## config.mk

```make
export PLATFORM = ihp-sg13g2
export DESIGN_NAME = matrix_flat_printer_flat
export DESIGN_NICKNAME = d
export VERILOG_FILES = /design/src/rtl/matrix_flat_printer_if.sv /design/src/rtl/matrix_flat_printer.sv /design/src/flat_wrapper.sv
export SDC_FILE = /design/constraint.sdc
export NUM_CORES = 1
export LEC_CHECK = 0
export BUFFER_PORTS_ARGS = -buffer_cell sg13g2_buf_4
export CAP_MARGIN = 10
export CORE_MARGIN = 25
export CORE_UTILIZATION = 61
export DETAILED_ROUTE_END_ITERATION = 10
export GPL_TIMING_DRIVEN = 0
export PLACE_DENSITY = 0.94
export SETUP_SLACK_MARGIN = 0.3
export SYNTH_ARGS = -nofsm -noshare
export SYNTH_HDL_FRONTEND = slang
export SYNTH_SLANG_ARGS = --single-unit
```

## constraint.sdc

```tcl
create_clock -name clk -period 4.45 [get_ports clk]
set_input_delay 0.6675 -clock clk [delete_from_list [all_inputs] [get_ports clk]]
set_output_delay 0.6675 -clock clk [all_outputs]
set_load 0.005 [all_outputs]
```

## src/rtl/matrix_flat_printer_if.sv

```systemverilog
// Bundle of the print-stage signals: the start/done control pair from the
// dimension-select print controller plus the single-byte UART handshake.
// Latency: n/a (wires only). Backpressure: carried by uart_tx_busy.
//
// Ports (as seen by the printer through the slave modport):
//   start, dim_m, dim_n, matrix_flat, use_crlf : job request and latched data
//   busy, done, error                          : job status
//   uart_tx_busy                               : UART transmitter busy
//   uart_tx_en, uart_tx_data                   : byte strobe and byte
interface matrix_flat_printer_if;
  logic         start;
  logic [2:0]   dim_m;
  logic [2:0]   dim_n;
  logic [199:0] matrix_flat;
  logic         use_crlf;
  logic         busy;
  logic         done;
  logic         error;
  logic         uart_tx_busy;
  logic         uart_tx_en;
  logic [7:0]   uart_tx_data;

  // Printer side.
  modport slave (
    input  start, dim_m, dim_n, matrix_flat, use_crlf, uart_tx_busy,
    output busy, done, error, uart_tx_en, uart_tx_data
  );

  // Controller + UART side.
  modport master (
    output start, dim_m, dim_n, matrix_flat, use_crlf, uart_tx_busy,
    input  busy, done, error, uart_tx_en, uart_tx_data
  );
endinterface

```

## src/rtl/matrix_flat_printer.sv

```systemverilog
// Serialises a latched 5x5x8-bit matrix to the UART as rows of decimal ASCII.
// Latency: busy 1 cycle after start, error 2 cycles after start; each byte
//   waits for a full busy rise/fall of the UART before the next is issued.
// Backpressure: a byte is issued only when none is in flight and
//   uart_tx_busy is low; the block stalls indefinitely otherwise.
//
// Ports:
//   clk, rst_n : clock, asynchronous active-low reset
//   pif        : matrix_flat_printer_if.slave (start/dims/matrix/use_crlf in,
//                busy/done/error out, uart_tx_busy in, uart_tx_en/data out)
//
// Build option: define MATRIX_PRINTER_SIGNED_EN to treat elements as
// two's-complement signed values (negative values get a leading '-').
module matrix_flat_printer (
  input  logic                  clk,
  input  logic                  rst_n,
  matrix_flat_printer_if.slave  pif
);

  typedef enum logic [3:0] {
    S_IDLE  = 4'd0,
    S_CHECK = 4'd1,
    S_LOAD  = 4'd2,
    S_CONV  = 4'd3,
    S_EMIT  = 4'd4,
    S_SEP   = 4'd5,
    S_EOL   = 4'd6,
    S_DONE  = 4'd7,
    S_ERROR = 4'd8
  } state_t;

  state_t       state_q, state_d;

  // Job registers captured on start.
  logic [199:0] mat_q, mat_d;
  logic [2:0]   m_q, m_d;
  logic [2:0]   n_q, n_d;
  logic         crlf_q, crlf_d;

  // Position and conversion state.
  logic [2:0]   r_q, r_d;
  logic [2:0]   c_q, c_d;
  logic [7:0]   val_q, val_d;
  logic [1:0]   hund_q, hund_d;
  logic [3:0]   tens_q, tens_d;
  logic         neg_q, neg_d;
  // Sub-step inside EMIT (0 sign, 1 hundreds, 2 tens, 3 ones) and
  // inside EOL (0 CR, 1 LF).
  logic [1:0]   ph_q, ph_d;

  // UART handshake state.
  logic         inflight_q, inflight_d;
  logic         busy_prev_q, busy_prev_d;
  logic [7:0]   data_q, data_d;

  // Combinational helpers.
  logic [4:0]   k_w;
  logic [7:0]   elem_idx;
  logic [7:0]   elem_w;
  logic         elem_neg;
  logic [7:0]   elem_mag;
  logic         dims_bad;
  logic         last_col;
  logic         last_row;
  logic         want_send;
  logic [7:0]   tx_byte;
  logic         issue;
  logic         byte_done;
  logic         busy_w;
  logic         done_w;
  logic         error_w;
  logic [7:0]   tx_data_w;

  // Element k = r*dim_n + c, packed compact row-major, LSB first.
  assign k_w      = 5'(r_q) * 5'(n_q) + 5'(c_q);
  assign elem_idx = {k_w, 3'b000};
  assign elem_w   = mat_q[elem_idx +: 8];

`ifdef MATRIX_PRINTER_SIGNED_EN
  assign elem_neg = elem_w[7];
  // Magnitude of -128 is 128, which still fits unsigned 8 bits.
  assign elem_mag = elem_w[7] ? (~elem_w + 8'd1) : elem_w;
`else
  assign elem_neg = 1'b0;
  assign elem_mag = elem_w;
`endif

  assign dims_bad = (m_q == 3'd0) || (m_q > 3'd5) || (n_q == 3'd0) || (n_q > 3'd5);
  assign last_col = (c_q == 3'(n_q - 3'd1));
  assign last_row = (r_q == 3'(m_q - 3'd1));

  // A byte finishes on the UART's busy falling edge while we own one.
  assign byte_done = inflight_q && busy_prev_q && !pif.uart_tx_busy;

  // ------------------------------------------------------------------
  // FSM: state register
  // ------------------------------------------------------------------
  always_ff @(posedge clk or negedge rst_n) begin
    if (!rst_n) begin
      state_q <= S_IDLE;
    end else begin
      state_q <= state_d;
    end
  end

  // ------------------------------------------------------------------
  // FSM: next state
  // ------------------------------------------------------------------
  always_comb begin
    state_d = state_q;
    case (state_q)
      S_IDLE:  if (pif.start) state_d = S_CHECK;
      S_CHECK: state_d = dims_bad ? S_ERROR : S_LOAD;
      S_LOAD:  state_d = S_CONV;
      S_CONV:  if (val_q < 8'd10) state_d = S_EMIT;
      S_EMIT:  if (byte_done && (ph_q == 2'd3)) state_d = S_SEP;
      S_SEP: begin
        if (!want_send)     state_d = S_EOL;
        else if (byte_done) state_d = S_LOAD;
      end
      S_EOL:   if (byte_done && ph_q[0]) state_d = last_row ? S_DONE : S_LOAD;
      S_DONE:  state_d = S_IDLE;
      S_ERROR: state_d = S_IDLE;
      default: state_d = S_IDLE;
    endcase
  end

  // ------------------------------------------------------------------
  // FSM: outputs (byte selection, strobe, status pulses)
  // ------------------------------------------------------------------
  always_comb begin
    want_send = 1'b0;
    tx_byte   = 8'h00;
    case (state_q)
      S_EMIT: begin
        // Leading zeros are skipped: tens is printed if hundreds or tens
        // is non-zero; ones always.
        case (ph_q)
          2'd0: begin want_send = neg_q;                           tx_byte = 8'h2D; end
          2'd1: begin want_send = (hund_q != 2'd0);                tx_byte = 8'h30 + {6'd0, hund_q}; end
          2'd2: begin want_send = (hund_q != 2'd0) || (tens_q != 4'd0); tx_byte = 8'h30 + {4'd0, tens_q}; end
          default: begin want_send = 1'b1;                         tx_byte = 8'h30 + val_q; end
        endcase
      end
      S_SEP: begin
        want_send = !last_col;
        tx_byte   = 8'h20;
      end
      S_EOL: begin
        want_send = ph_q[0] || crlf_q;
        tx_byte   = ph_q[0] ? 8'h0A : 8'h0D;
      end
      default: begin
        want_send = 1'b0;
        tx_byte   = 8'h00;
      end
    endcase

    issue     = want_send && !inflight_q && !pif.uart_tx_busy;
    busy_w    = (state_q != S_IDLE) && (state_q != S_DONE) && (state_q != S_ERROR);
    done_w    = (state_q == S_DONE);
    error_w   = (state_q == S_ERROR);
    // Data is presented alongside the strobe and held afterwards.
    tx_data_w = issue ? tx_byte : data_q;
  end

  assign pif.busy         = busy_w;
  assign pif.done         = done_w;
  assign pif.error        = error_w;
  assign pif.uart_tx_en   = issue;
  assign pif.uart_tx_data = tx_data_w;

  // ------------------------------------------------------------------
  // Datapath next state
  // ------------------------------------------------------------------
  always_comb begin
    mat_d       = mat_q;
    m_d         = m_q;
    n_d         = n_q;
    crlf_d      = crlf_q;
    r_d         = r_q;
    c_d         = c_q;
    val_d       = val_q;
    hund_d      = hund_q;
    tens_d      = tens_q;
    neg_d       = neg_q;
    ph_d        = ph_q;
    inflight_d  = inflight_q;
    busy_prev_d = pif.uart_tx_busy;
    data_d      = data_q;

    if (issue) begin
      inflight_d = 1'b1;
      data_d     = tx_byte;
    end else if (byte_done) begin
      inflight_d = 1'b0;
    end

    case (state_q)
      S_IDLE: begin
        if (pif.start) begin
          mat_d  = pif.matrix_flat;
          m_d    = pif.dim_m;
          n_d    = pif.dim_n;
          crlf_d = pif.use_crlf;
        end
      end
      S_CHECK: begin
        r_d = 3'd0;
        c_d = 3'd0;
      end
      S_LOAD: begin
        val_d  = elem_mag;
        neg_d  = elem_neg;
        hund_d = 2'd0;
        tens_d = 4'd0;
      end
      S_CONV: begin
        // Repeated subtraction: hundreds first, then tens.
        if (val_q >= 8'd100) begin
          val_d  = val_q - 8'd100;
          hund_d = hund_q + 2'd1;
        end else if (val_q >= 8'd10) begin
          val_d  = val_q - 8'd10;
          tens_d = tens_q + 4'd1;
        end else begin
          ph_d = 2'd0;
        end
      end
      S_EMIT: begin
        if (!want_send) begin
          ph_d = ph_q + 2'd1;
        end else if (byte_done && (ph_q != 2'd3)) begin
          ph_d = ph_q + 2'd1;
        end
      end
      S_SEP: begin
        if (!want_send) begin
          ph_d = 2'd0;
        end else if (byte_done) begin
          c_d = c_q + 3'd1;
        end
      end
      S_EOL: begin
        if (!want_send) begin
          ph_d = 2'd1;
        end else if (byte_done) begin
          if (!ph_q[0]) begin
            ph_d = 2'd1;
          end else if (!last_row) begin
            r_d = r_q + 3'd1;
            c_d = 3'd0;
          end
        end
      end
      default: begin
      end
    endcase
  end

  // ------------------------------------------------------------------
  // Datapath registers
  // ------------------------------------------------------------------
  always_ff @(posedge clk or negedge rst_n) begin
    if (!rst_n) begin
      mat_q       <= '0;
      m_q         <= 3'd0;
      n_q         <= 3'd0;
      crlf_q      <= 1'b0;
      r_q         <= 3'd0;
      c_q         <= 3'd0;
      val_q       <= 8'd0;
      hund_q      <= 2'd0;
      tens_q      <= 4'd0;
      neg_q       <= 1'b0;
      ph_q        <= 2'd0;
      inflight_q  <= 1'b0;
      busy_prev_q <= 1'b0;
      data_q      <= 8'h00;
    end else begin
      mat_q       <= mat_d;
      m_q         <= m_d;
      n_q         <= n_d;
      crlf_q      <= crlf_d;
      r_q         <= r_d;
      c_q         <= c_d;
      val_q       <= val_d;
      hund_q      <= hund_d;
      tens_q      <= tens_d;
      neg_q       <= neg_d;
      ph_q        <= ph_d;
      inflight_q  <= inflight_d;
      busy_prev_q <= busy_prev_d;
      data_q      <= data_d;
    end
  end

endmodule

```

## src/flat_wrapper.sv

```systemverilog
// flat-port wrapper written by rule: the top's interface ports become plain ports
module matrix_flat_printer_flat 
  (clk, rst_n, pif_start, pif_dim_m, pif_dim_n, pif_matrix_flat, pif_use_crlf, pif_uart_tx_busy, pif_busy, pif_done, pif_error, pif_uart_tx_en, pif_uart_tx_data);
  matrix_flat_printer_if pif_i ();
  input  logic clk;
  input  logic rst_n;
  input wire logic [$bits(pif_i.start)-1:0] pif_start;
  input wire logic [$bits(pif_i.dim_m)-1:0] pif_dim_m;
  input wire logic [$bits(pif_i.dim_n)-1:0] pif_dim_n;
  input wire logic [$bits(pif_i.matrix_flat)-1:0] pif_matrix_flat;
  input wire logic [$bits(pif_i.use_crlf)-1:0] pif_use_crlf;
  input wire logic [$bits(pif_i.uart_tx_busy)-1:0] pif_uart_tx_busy;
  output wire logic [$bits(pif_i.busy)-1:0] pif_busy;
  output wire logic [$bits(pif_i.done)-1:0] pif_done;
  output wire logic [$bits(pif_i.error)-1:0] pif_error;
  output wire logic [$bits(pif_i.uart_tx_en)-1:0] pif_uart_tx_en;
  output wire logic [$bits(pif_i.uart_tx_data)-1:0] pif_uart_tx_data;
  assign pif_i.start = pif_start;
  assign pif_i.dim_m = pif_dim_m;
  assign pif_i.dim_n = pif_dim_n;
  assign pif_i.matrix_flat = pif_matrix_flat;
  assign pif_i.use_crlf = pif_use_crlf;
  assign pif_i.uart_tx_busy = pif_uart_tx_busy;
  assign pif_busy = pif_i.busy;
  assign pif_done = pif_i.done;
  assign pif_error = pif_i.error;
  assign pif_uart_tx_en = pif_i.uart_tx_en;
  assign pif_uart_tx_data = pif_i.uart_tx_data;
  matrix_flat_printer u_core (.clk(clk), .rst_n(rst_n), .pif(pif_i));
endmodule
```

==> metrics.cfg, run 1 <==
[synth]
synth_compound_area_share_pct=6.26
yosys.area_share.simple_pct=8.62
synth_warnings=1
synth_seq_cells=243
netlist_area_um2=22900
synth.area.mux_share_pct=26.7
synth_ff_type=dfrbpq_1
yosysSeqAreaShare_pct=52.0
syn_nets=1247
synth_comb_area_leader=multiplexers
synth_xor_area_share_pct=1.33
synthesis.instances=1036
synth_area_per_cell_um2=22.1
ys_types=33

[finish]
area_delta_synth_final_pct=24.7
diodes=0
stdcell_count=1400
final_cell_mix=dfrbpq_1, buf_4, mux2_1
finalCoreUtilization_pct=78.2
final_common_cell=dfrbpq_1
final_area_um2=28500
final_nets=1611
drive_gt1_share_pct=21.5

[clock_network]
cts_resized=0
cts.path.max_buffers=3
tritoncts=done
cts_setup_buffers=0
cts.sinks=243
numCtsBuffers=40
root_buffer=buf_8
clk_pin_slew_ns=0.02
htreeDepth=3
holdBufCountCts=0
worstSkewPairLatency_ns=0.30

[route]
dr.first_iter.drc_count=1232
routedLengthmetal2_um=33100
firstDrtPassIters=5
drc_errors=0
num_vias=11100
drtAntennaViolNets=0
metal3_wirelength_um=26600
viasPerCell=7.96
wl_metal4_um=7810
wl_per_cell_um=48.4
wirelength_um=67700

[timing]
slew_violations=0
post-route-period-util_pct=72.0
drv_fanout=0
holdWs_ns=0.317
slew_headroom_pct=78.1
rsz0062_at_grt=false
fmax_mhz=312
finalSetupViolCount=0
fin_skew_ns=0.0120
layout_min_cycle_time_ns=3.20
tightest_slew_ns=0.550
finalSetupTns_ns=0
hold_viol=0

[run_status]
status=finished, final reports clean

[die]
die_y_um=244
die_x_um=244
initial_utilization_pct=62.7
nWellTaps=0
core-area_um2=36500
ioPinCount=223
rows=50
die-area_um2=59400

[placed_design]
portBuffers=222
placed_cells=1358
place_area_um2=26800
dp.final_hpwl_um=47900
gp_congestion=0.580

[power]
ir_worst_vdd_mv=5.34
powerDensity_nw_per_um2=340
leakage_uw=0.811

[worst_setup_path]
r2r_slack_ns=1.25
r2r-start=u_core.r_q[1]
critPathCaptureType=flop
startpoint_type=flop
worstSetupEndpoint=u_core.val_q[6]
worstPathArrival_ns=3.37
r2r_end=u_core.val_q[6]
cp-startpoint=u_core.r_q[1]
r2r_cells=16
worstPathRequired_ns=4.61
worstSetupPathType=flop to flop
cp_max_fo=8

[run]
max_cap_viol_count=0

[global_routing]
grt_antenna_before_repair=0
overflow=0
grt_max_degree=9
grt_pass1_vias=10700
grtUsageTotal_pct=14.9
grt_pass1_wl_um=95900

[worst_hold_path]
hold_class=flop to flop
hold_depth=1

registers in the layout, summed over array words and instances, names as in the netlist, 2 cells and up:
signal and count:
u_core.tens_q 4, u_core.data_q 8, u_core.mat_q 200, u_core.hund_q 2
u_core.val_q 8, u_core.m_q 3, u_core.n_q 3, u_core.ph_q 2
u_core.r_q 3, u_core.c_q 3, u_core.state_q 4
critical path, stage by stage (launching register included):
cell and delay (ns):
dfrbpq_1 0.25, buf_8 0.12, buf_1 0.15, buf_4 0.15, buf_1 0.18, o21ai_1 0.11, a221oi_1 0.32, xnor2_1 0.16
buf_2 0.15, buf_8 0.10, buf_1 0.30, buf_4 0.22, buf_1 0.27, mux4_1 0.26, mux4_1 0.22, nor2_1 0.08
nor3_1 0.04
per-stage QoR:
| stage | total power (uW) | setup WS [ns] |
|---|---|---|
| 6_report | 9710 | 1.25 |
| 5_1_grt | 9980 | 1.02 |
| 4_1_cts | 9620 | 1.24 |
| 3_5_place_dp | 7560 | 1.32 |
| 3_3_place_gp | 7280 | 1.99 |
| 2_1_floorplan | 6630 | 2.31 |
synthesized netlist by cell type, types with 4 or more instances:
master    count  area [um2]
and2_1       18         163
xor2_1        9         131
mux4_1       52        1980
nor4_1        9        98.0
nand2b_1     18         163
inv_1        42         229
buf_1        58         421
a21o_1       17         216
dfrbpq_1    243       11900
and3_1        5        63.5
a221oi_1     12         174
or2_1         8        72.6
buf_2        16         145
nand3_1      27         245
nand2_1      31         225
a21oi_1      34         308
nand4_1       9        98.0
xnor2_1      12         174
nor3_1       20         181
nor2_1       40         290
nand3b_1      7        88.9
o21ai_1      57         517
nor2b_1      15         136
a22oi_1      20         217
buf_8         9         212
and4_1        4        58.1
buf_4         9         131
mux2_1      228        4140
worst min-delay path by stage:
stage,slack (ns),start,to
2_1_floorplan,0.28,u_core.val_q[0],u_core.val_q[0]
3_3_place_gp,0.29,u_core.data_q[0],u_core.data_q[0]
3_5_place_dp,0.31,u_core.data_q[6],u_core.data_q[6]
4_1_cts,0.32,u_core.mat_q[9],u_core.mat_q[9]
5_1_grt,0.33,u_core.mat_q[181],u_core.mat_q[181]
6_report,0.32,u_core.mat_q[9],u_core.mat_q[9]
area by class of cell:
type                            count  area [um2]
Buffer                             92         909
Clock buffer                       42        1710
Fill cell                        1101        7930
Inverter                           43         236
Multi-Input combinational cell    658        9830
Sequential cell                   243       11900
Timing Repair Buffer              322        3950
power by group:
| part | total, uW | switching [uW] | internal (uW) |
|---|---|---|---|
| Clock | 1910 | 686 | 1220 |
| Combinational | 2880 | 1320 | 1560 |
| Sequential | 4920 | 497 | 4430 |
| Total | 9710 | 2510 | 7210 |
logic make-up after synthesis:
kind of cell / count (synthesis)
AND/OR/NAND/NOR: 217
flip-flops: 243
XOR/XNOR: 21
AO/OA/AOI/OAI: 140
buffers and inverters: 135
multiplexers: 280
routing by layer:
metal / track usage (%) / part of all wire (%) / vias to the layer above
Metal1: - / - / 4737
Metal2: 38.3 / 49 / 5493
Metal3: 20.6 / 39 / 879
Metal4: 2.85 / 12 / 36
Metal5: 0.0413 / 0.36 / -
Note: power is estimated with default switching activity, not from simulation.
==> inputs of run 2 (changes only) <==
--- a/config.mk
+++ b/config.mk
@@ -8,10 +8,10 @@
 export BUFFER_PORTS_ARGS = -buffer_cell sg13g2_buf_4
 export CAP_MARGIN = 10
 export CORE_MARGIN = 25
-export CORE_UTILIZATION = 61
+export CORE_UTILIZATION = 52
 export DETAILED_ROUTE_END_ITERATION = 10
 export GPL_TIMING_DRIVEN = 0
-export PLACE_DENSITY = 0.94
+export PLACE_DENSITY = 0.86
 export SETUP_SLACK_MARGIN = 0.3
 export SYNTH_ARGS = -nofsm -noshare
 export SYNTH_HDL_FRONTEND = slang
==> constraint.sdc (replaced) <==
create_clock -name clk -period 2.8 [get_ports clk]
set_input_delay 0.42 -clock clk [delete_from_list [all_inputs] [get_ports clk]]
set_output_delay 0.42 -clock clk [all_outputs]
set_load 0.005 [all_outputs]
==> run 2 against run 1 <==
Critical path depth down 3. Power up 55%. Worst hold slack worse by 0.095 ns. Critical endpoint is now u_core.val_q[4]. Setup slack worse by 0.84 ns. Critical path type unchanged. Final cell count up 1.6%. Global-route usage down 4.0 points.
==> metrics.cfg, run 2 (same netlist as run 1, synthesis figures left out) <==
[power]
total_power_uw=15100
powerDensity_nw_per_um2=521
ir_worst_vdd_mv=6.71
leakage_uw=1.18

[route]
wl_per_cell_um=40.4
metal3_wirelength_um=24700
num_vias=9894
drtAntennaViolNets=0
dr.first_iter.drc_count=665
firstDrtPassIters=5
highest_layer=Metal5
wl_metal4_um=3390
wirelength_um=57400
drc_errors=0
routedLengthmetal2_um=29300
viasPerCell=6.96

[global_routing]
grtUsageTotal_pct=10.9
overflow=0
grt_antenna_before_repair=0
grt_pass1_wl_um=83800
grt_pass1_vias=10300
grt_max_degree=9

[timing]
finalSetupViolCount=0
tightest_slew_ns=0.372
fin_skew_ns=0.0147
drv_fanout=0
slew_headroom_pct=85.2
layout_min_cycle_time_ns=2.39
finalSetupTns_ns=0
rsz0062_at_grt=true
fmax_mhz=418
post-route-period-util_pct=85.5
slew_violations=0
hold_viol=0

[finish]
largest_reg_flops=200
multi_input_area_um2=9840
top_register=u_core.mat_q
stdcell_count=1422
drive_gt1_share_pct=23.8
area_delta_synth_final_pct=26.4
seqCellArea_um2=11900
reg_top3=u_core.mat_q x200, u_core.data_q x8, u_core.val_q x8
final_nets=1633
diodes=0
final_common_cell=buf_4
final_cell_mix=buf_4, dfrbpq_1, mux2_1
nFillCells=1870

[worst_hold_path]
min_from=pif_uart_tx_busy
hold_depth=1
hold_class=input port to flop
hold_end=u_core.busy_prev_q

[worst_setup_path]
worstPathRequired_ns=2.95
max_stage_delay_ns=0.27
worstSetupPathType=flop to flop
crit_path_top_delay_cell=mux4_1
critPathBufInv=8
r2r-start=u_core.c_q[0]
r2r_slack_ns=0.41
crit_family=buffers and inverters
startpoint_type=flop
cp_max_fo=8
path_cells=buf_2 -> buf_2 -> buf_1 -> xnor2_1 -> buf_2 -> buf_2 -> buf_4 -> buf_2 -> buf_4 -> mux4_1 -> and3_1 -> o21ai_1 -> nand4_1
r2r_end=u_core.val_q[4]
r2r_cells=13
crit_top_cell=buf_2
critPathCaptureType=flop
worstPathArrival_ns=2.54

[placed_design]
placed_cells=1359
portBuffers=222
gp_congestion=0.578
dp.final_hpwl_um=45400

[die]
rows=55
core-area_um2=43500
ioPinCount=223
die_y_um=260
nWellTaps=0
die_x_um=260
initial_utilization_pct=52.6
die-area_um2=67500

[clock_network]
htreeDepth=3
numCtsBuffers=40
tritoncts=done
clk_pin_slew_ns=0.03
cts.path.max_buffers=3
holdBufCountCts=0
worstSkewPairLatency_ns=0.30
cts.sinks=243
root_buffer=buf_8

[run]
max_cap_viol_count=0

[run_status]
status=finished, final reports clean

## run 2: cell count changes in the layout (fill, tap and decap cells not counted), moves of 2 or more
cell / previous run / this run
buf_1: 158 / 146
buf_2: 16 / 32
buf_4: 231 / 243
buf_8: 18 / 24
dfrbpq_1: 243 / 241
dfrbpq_2: 0 / 2
## run 2: power breakdown
| group | total, uW | internal, uW | switching, uW |
|---|---|---|---|
| Sequential | 7680 | 7030 | 644 |
| Clock | 2980 | 1950 | 1030 |
| Combinational | 4420 | 2530 | 1890 |
## run 2: worst max-delay path by stage
stage,start,endpoint,cells after the start
after global placement,u_core.n_q[0],u_core.val_q[6],10
after CTS,u_core.r_q[0],u_core.val_q[4],16
after global routing,u_core.r_q[0],u_core.val_q[4],21
final,u_core.c_q[0],u_core.val_q[4],13
after detailed placement,u_core.r_q[1],u_core.val_q[4],16
after floorplan,u_core.c_q[1],pif_uart_tx_data[1],12
## run 2: what timing repair did
action | in CTS | in global routing
setup endpoints to repair | 16 | 16
setup buffers | 13 | 8
resized for setup | 29 | 30
pin swaps | 3 | 7
## run 2: through the flow
step           hold WS, ns  utilization [%]  setup slack (ns)  instance area [um2]
6_report             0.222             66.5             0.407                28900
5_1_grt              0.185             66.5             0.259                28900
4_1_cts              0.195             66.0             0.263                28700
3_5_place_dp         0.306             61.7            -0.287                26800
3_3_place_gp         0.287             60.0             0.518                26100
2_1_floorplan        0.280                -             0.903                22900
## run 2: cell type report
class / instances / share of cell area (%)
Inverter: 43 / 0.816
Clock buffer: 42 / 5.91
Sequential cell: 243 / 41.2
Multi-Input combinational cell: 658 / 34.0
Buffer: 92 / 3.31
Timing Repair Buffer: 344 / 14.8
## run 2: metal layers
layer	GRT usage, %	vias to the layer above
Metal1	-	4787
Metal2	27.3	4688
Metal3	16.8	415
Metal4	0.815	4
Metal5	0	-
==> inputs of run 3 (changes only) <==
--- a/config.mk
+++ b/config.mk
@@ -12,7 +12,9 @@
 export DETAILED_ROUTE_END_ITERATION = 10
 export GPL_TIMING_DRIVEN = 0
 export PLACE_DENSITY = 0.86
+export RECOVER_POWER = 25
 export SETUP_SLACK_MARGIN = 0.3
+export SLEW_MARGIN = 15
 export SYNTH_ARGS = -nofsm -noshare
 export SYNTH_HDL_FRONTEND = slang
 export SYNTH_SLANG_ARGS = --single-unit
==> run 3 against run 2 <==
Via count about the same. Setup slack about the same. Routed wire length stayed put. Design area about the same. Largest power group unchanged. Fmax hardly changed.
==> metrics.cfg, run 3 (same netlist as run 1, synthesis figures left out) <==
[route]
num_vias=9898
firstDrtPassIters=5
drtAntennaViolNets=0
viasPerCell=6.96
wirelength_um=57400
drc_errors=0
wl_per_cell_um=40.4
dr.first_iter.drc_count=665

[global_routing]
grt_antenna_before_repair=0
grtUsageTotal_pct=10.9
grt_max_degree=9
grt_pass1_vias=10300
grt_pass1_wl_um=83800
overflow=0

[power]
p_int_uw=11500
switchingPower_uw=3570
ir_worst_vdd_mv=6.71
leakage_uw=1.18
p_clk_share_pct=19.8
power_frac_comb_pct=29.3
powerDensity_nw_per_um2=521
p_sw_share_pct=23.7
seqPwrFrac_pct=50.9
total_power_uw=15100

[finish]
nFillCells=1871
final_cell_mix=buf_4, dfrbpq_1, mux2_1
area_delta_synth_final_pct=26.3
top_register=u_core.mat_q
largest_reg_flops=200
stdcell_count=1422
reg_top3=u_core.mat_q x200, u_core.data_q x8, u_core.val_q x8
drive_gt1_share_pct=23.7
final_nets=1633
diodes=0

[run]
max_cap_viol_count=0

[die]
nWellTaps=0
die_x_um=260
rows=55
core-area_um2=43500
die-area_um2=67500
die_y_um=260
ioPinCount=223
initial_utilization_pct=52.6

[timing]
slew_headroom_pct=85.1
fmax_mhz=418
finalSetupTns_ns=0
post-route-period-util_pct=85.5
slew_violations=0
fin_skew_ns=0.0147
layout_min_cycle_time_ns=2.39
finalSetupViolCount=0
rsz0062_at_grt=true
hold_viol=0
tightest_slew_ns=0.374
drv_fanout=0

[worst_setup_path]
critPathBufInv=8
critPathCaptureType=flop
path_cells=buf_2 -> buf_2 -> buf_1 -> xnor2_1 -> buf_2 -> buf_2 -> buf_4 -> buf_2 -> buf_4 -> mux4_1 -> and3_1 -> o21ai_1 -> nand4_1
crit_path_top_delay_cell=mux4_1
crit_family=buffers and inverters
crit_top_cell=buf_2
worstSetupPathType=flop to flop
max_stage_delay_ns=0.27
startpoint_type=flop
worstPathArrival_ns=2.54
worstPathRequired_ns=2.95
cp_max_fo=8

[clock_network]
cts.path.max_buffers=3
worstSkewPairLatency_ns=0.30
holdBufCountCts=0
tritoncts=done
cts.sinks=243
root_buffer=buf_8
htreeDepth=3
clk_pin_slew_ns=0.03
numCtsBuffers=40

[placed_design]
placed_cells=1359
dp.final_hpwl_um=45400
gp_congestion=0.578
portBuffers=222

[run_status]
status=finished, final reports clean

[worst_hold_path]
hold_class=input port to flop

## run 3: changes by cell type in the layout (fill, tap and decap cells not counted)
cell   previous run  this run
buf_1           146       148
buf_4           243       241
## run 3: timing repair
action	4_1_cts	5_1_grt
gates resized for setup	29	30
endpoints found under the setup margin	16	16
setup buffers	13	8
pin swaps	3	7
## run 3: cell type report
type                       count  area (um2)  area share (%)
sequential                   243       11900            41.2
multi-input combinational    658        9840            34.0
timing repair buffer         344        4260            14.7
clock buffer                  42        1710            5.91
buffer                        92         956            3.31
inverter                      43         236           0.816
## run 3: through the flow
step                instance area [um2]  worst slack (ns)  hold slack, ns  util (%)
floorplan                         22900             0.903           0.280         -
global placement                  26100             0.518           0.287      60.0
detailed placement                26800            -0.287           0.306      61.7
CTS                               28700             0.263           0.195      66.0
global route                      28900             0.259           0.207      66.4
finish                            28900             0.407           0.239      66.4
## run 3: final timing paths
| kind | start | endpoint | slack, ns | cells after the start |
|---|---|---|---|---|
| max | u_core.c_q[0] | u_core.val_q[4] | 0.41 | 13 |
| min | pif_uart_tx_busy | u_core.busy_prev_q | 0.24 | 1 |
| max reg2reg | u_core.c_q[0] | u_core.val_q[4] | 0.41 | 13 |
| min reg2reg | u_core.mat_q[138] | u_core.mat_q[138] | 0.31 | 1 |
| max in group asynchronous | rst_n | u_core.mat_q[41] | 1.19 | 6 |
| min in group asynchronous | rst_n | u_core.mat_q[195] | 0.69 | 3 |
## run 3: routing by layer
metal | wire length (um) | up-vias | track usage, %
Metal5 | 20 | - | 0
Metal4 | 3390 | 4 | 0.815
Metal3 | 24700 | 420 | 16.8
Metal2 | 29300 | 4688 | 27.3
Metal1 | - | 4786 | -
## run 3: power groups by stage
stage	Sequential, uW	Clock (uW)	Combinational, uW
6_report	7680	2980	4420
5_1_grt	7780	3100	4740
3_5_place_dp	7680	0	4260
3_3_place_gp	7620	0	4000
4_1_cts	7670	2980	4340
2_1_floorplan	7420	0	3120
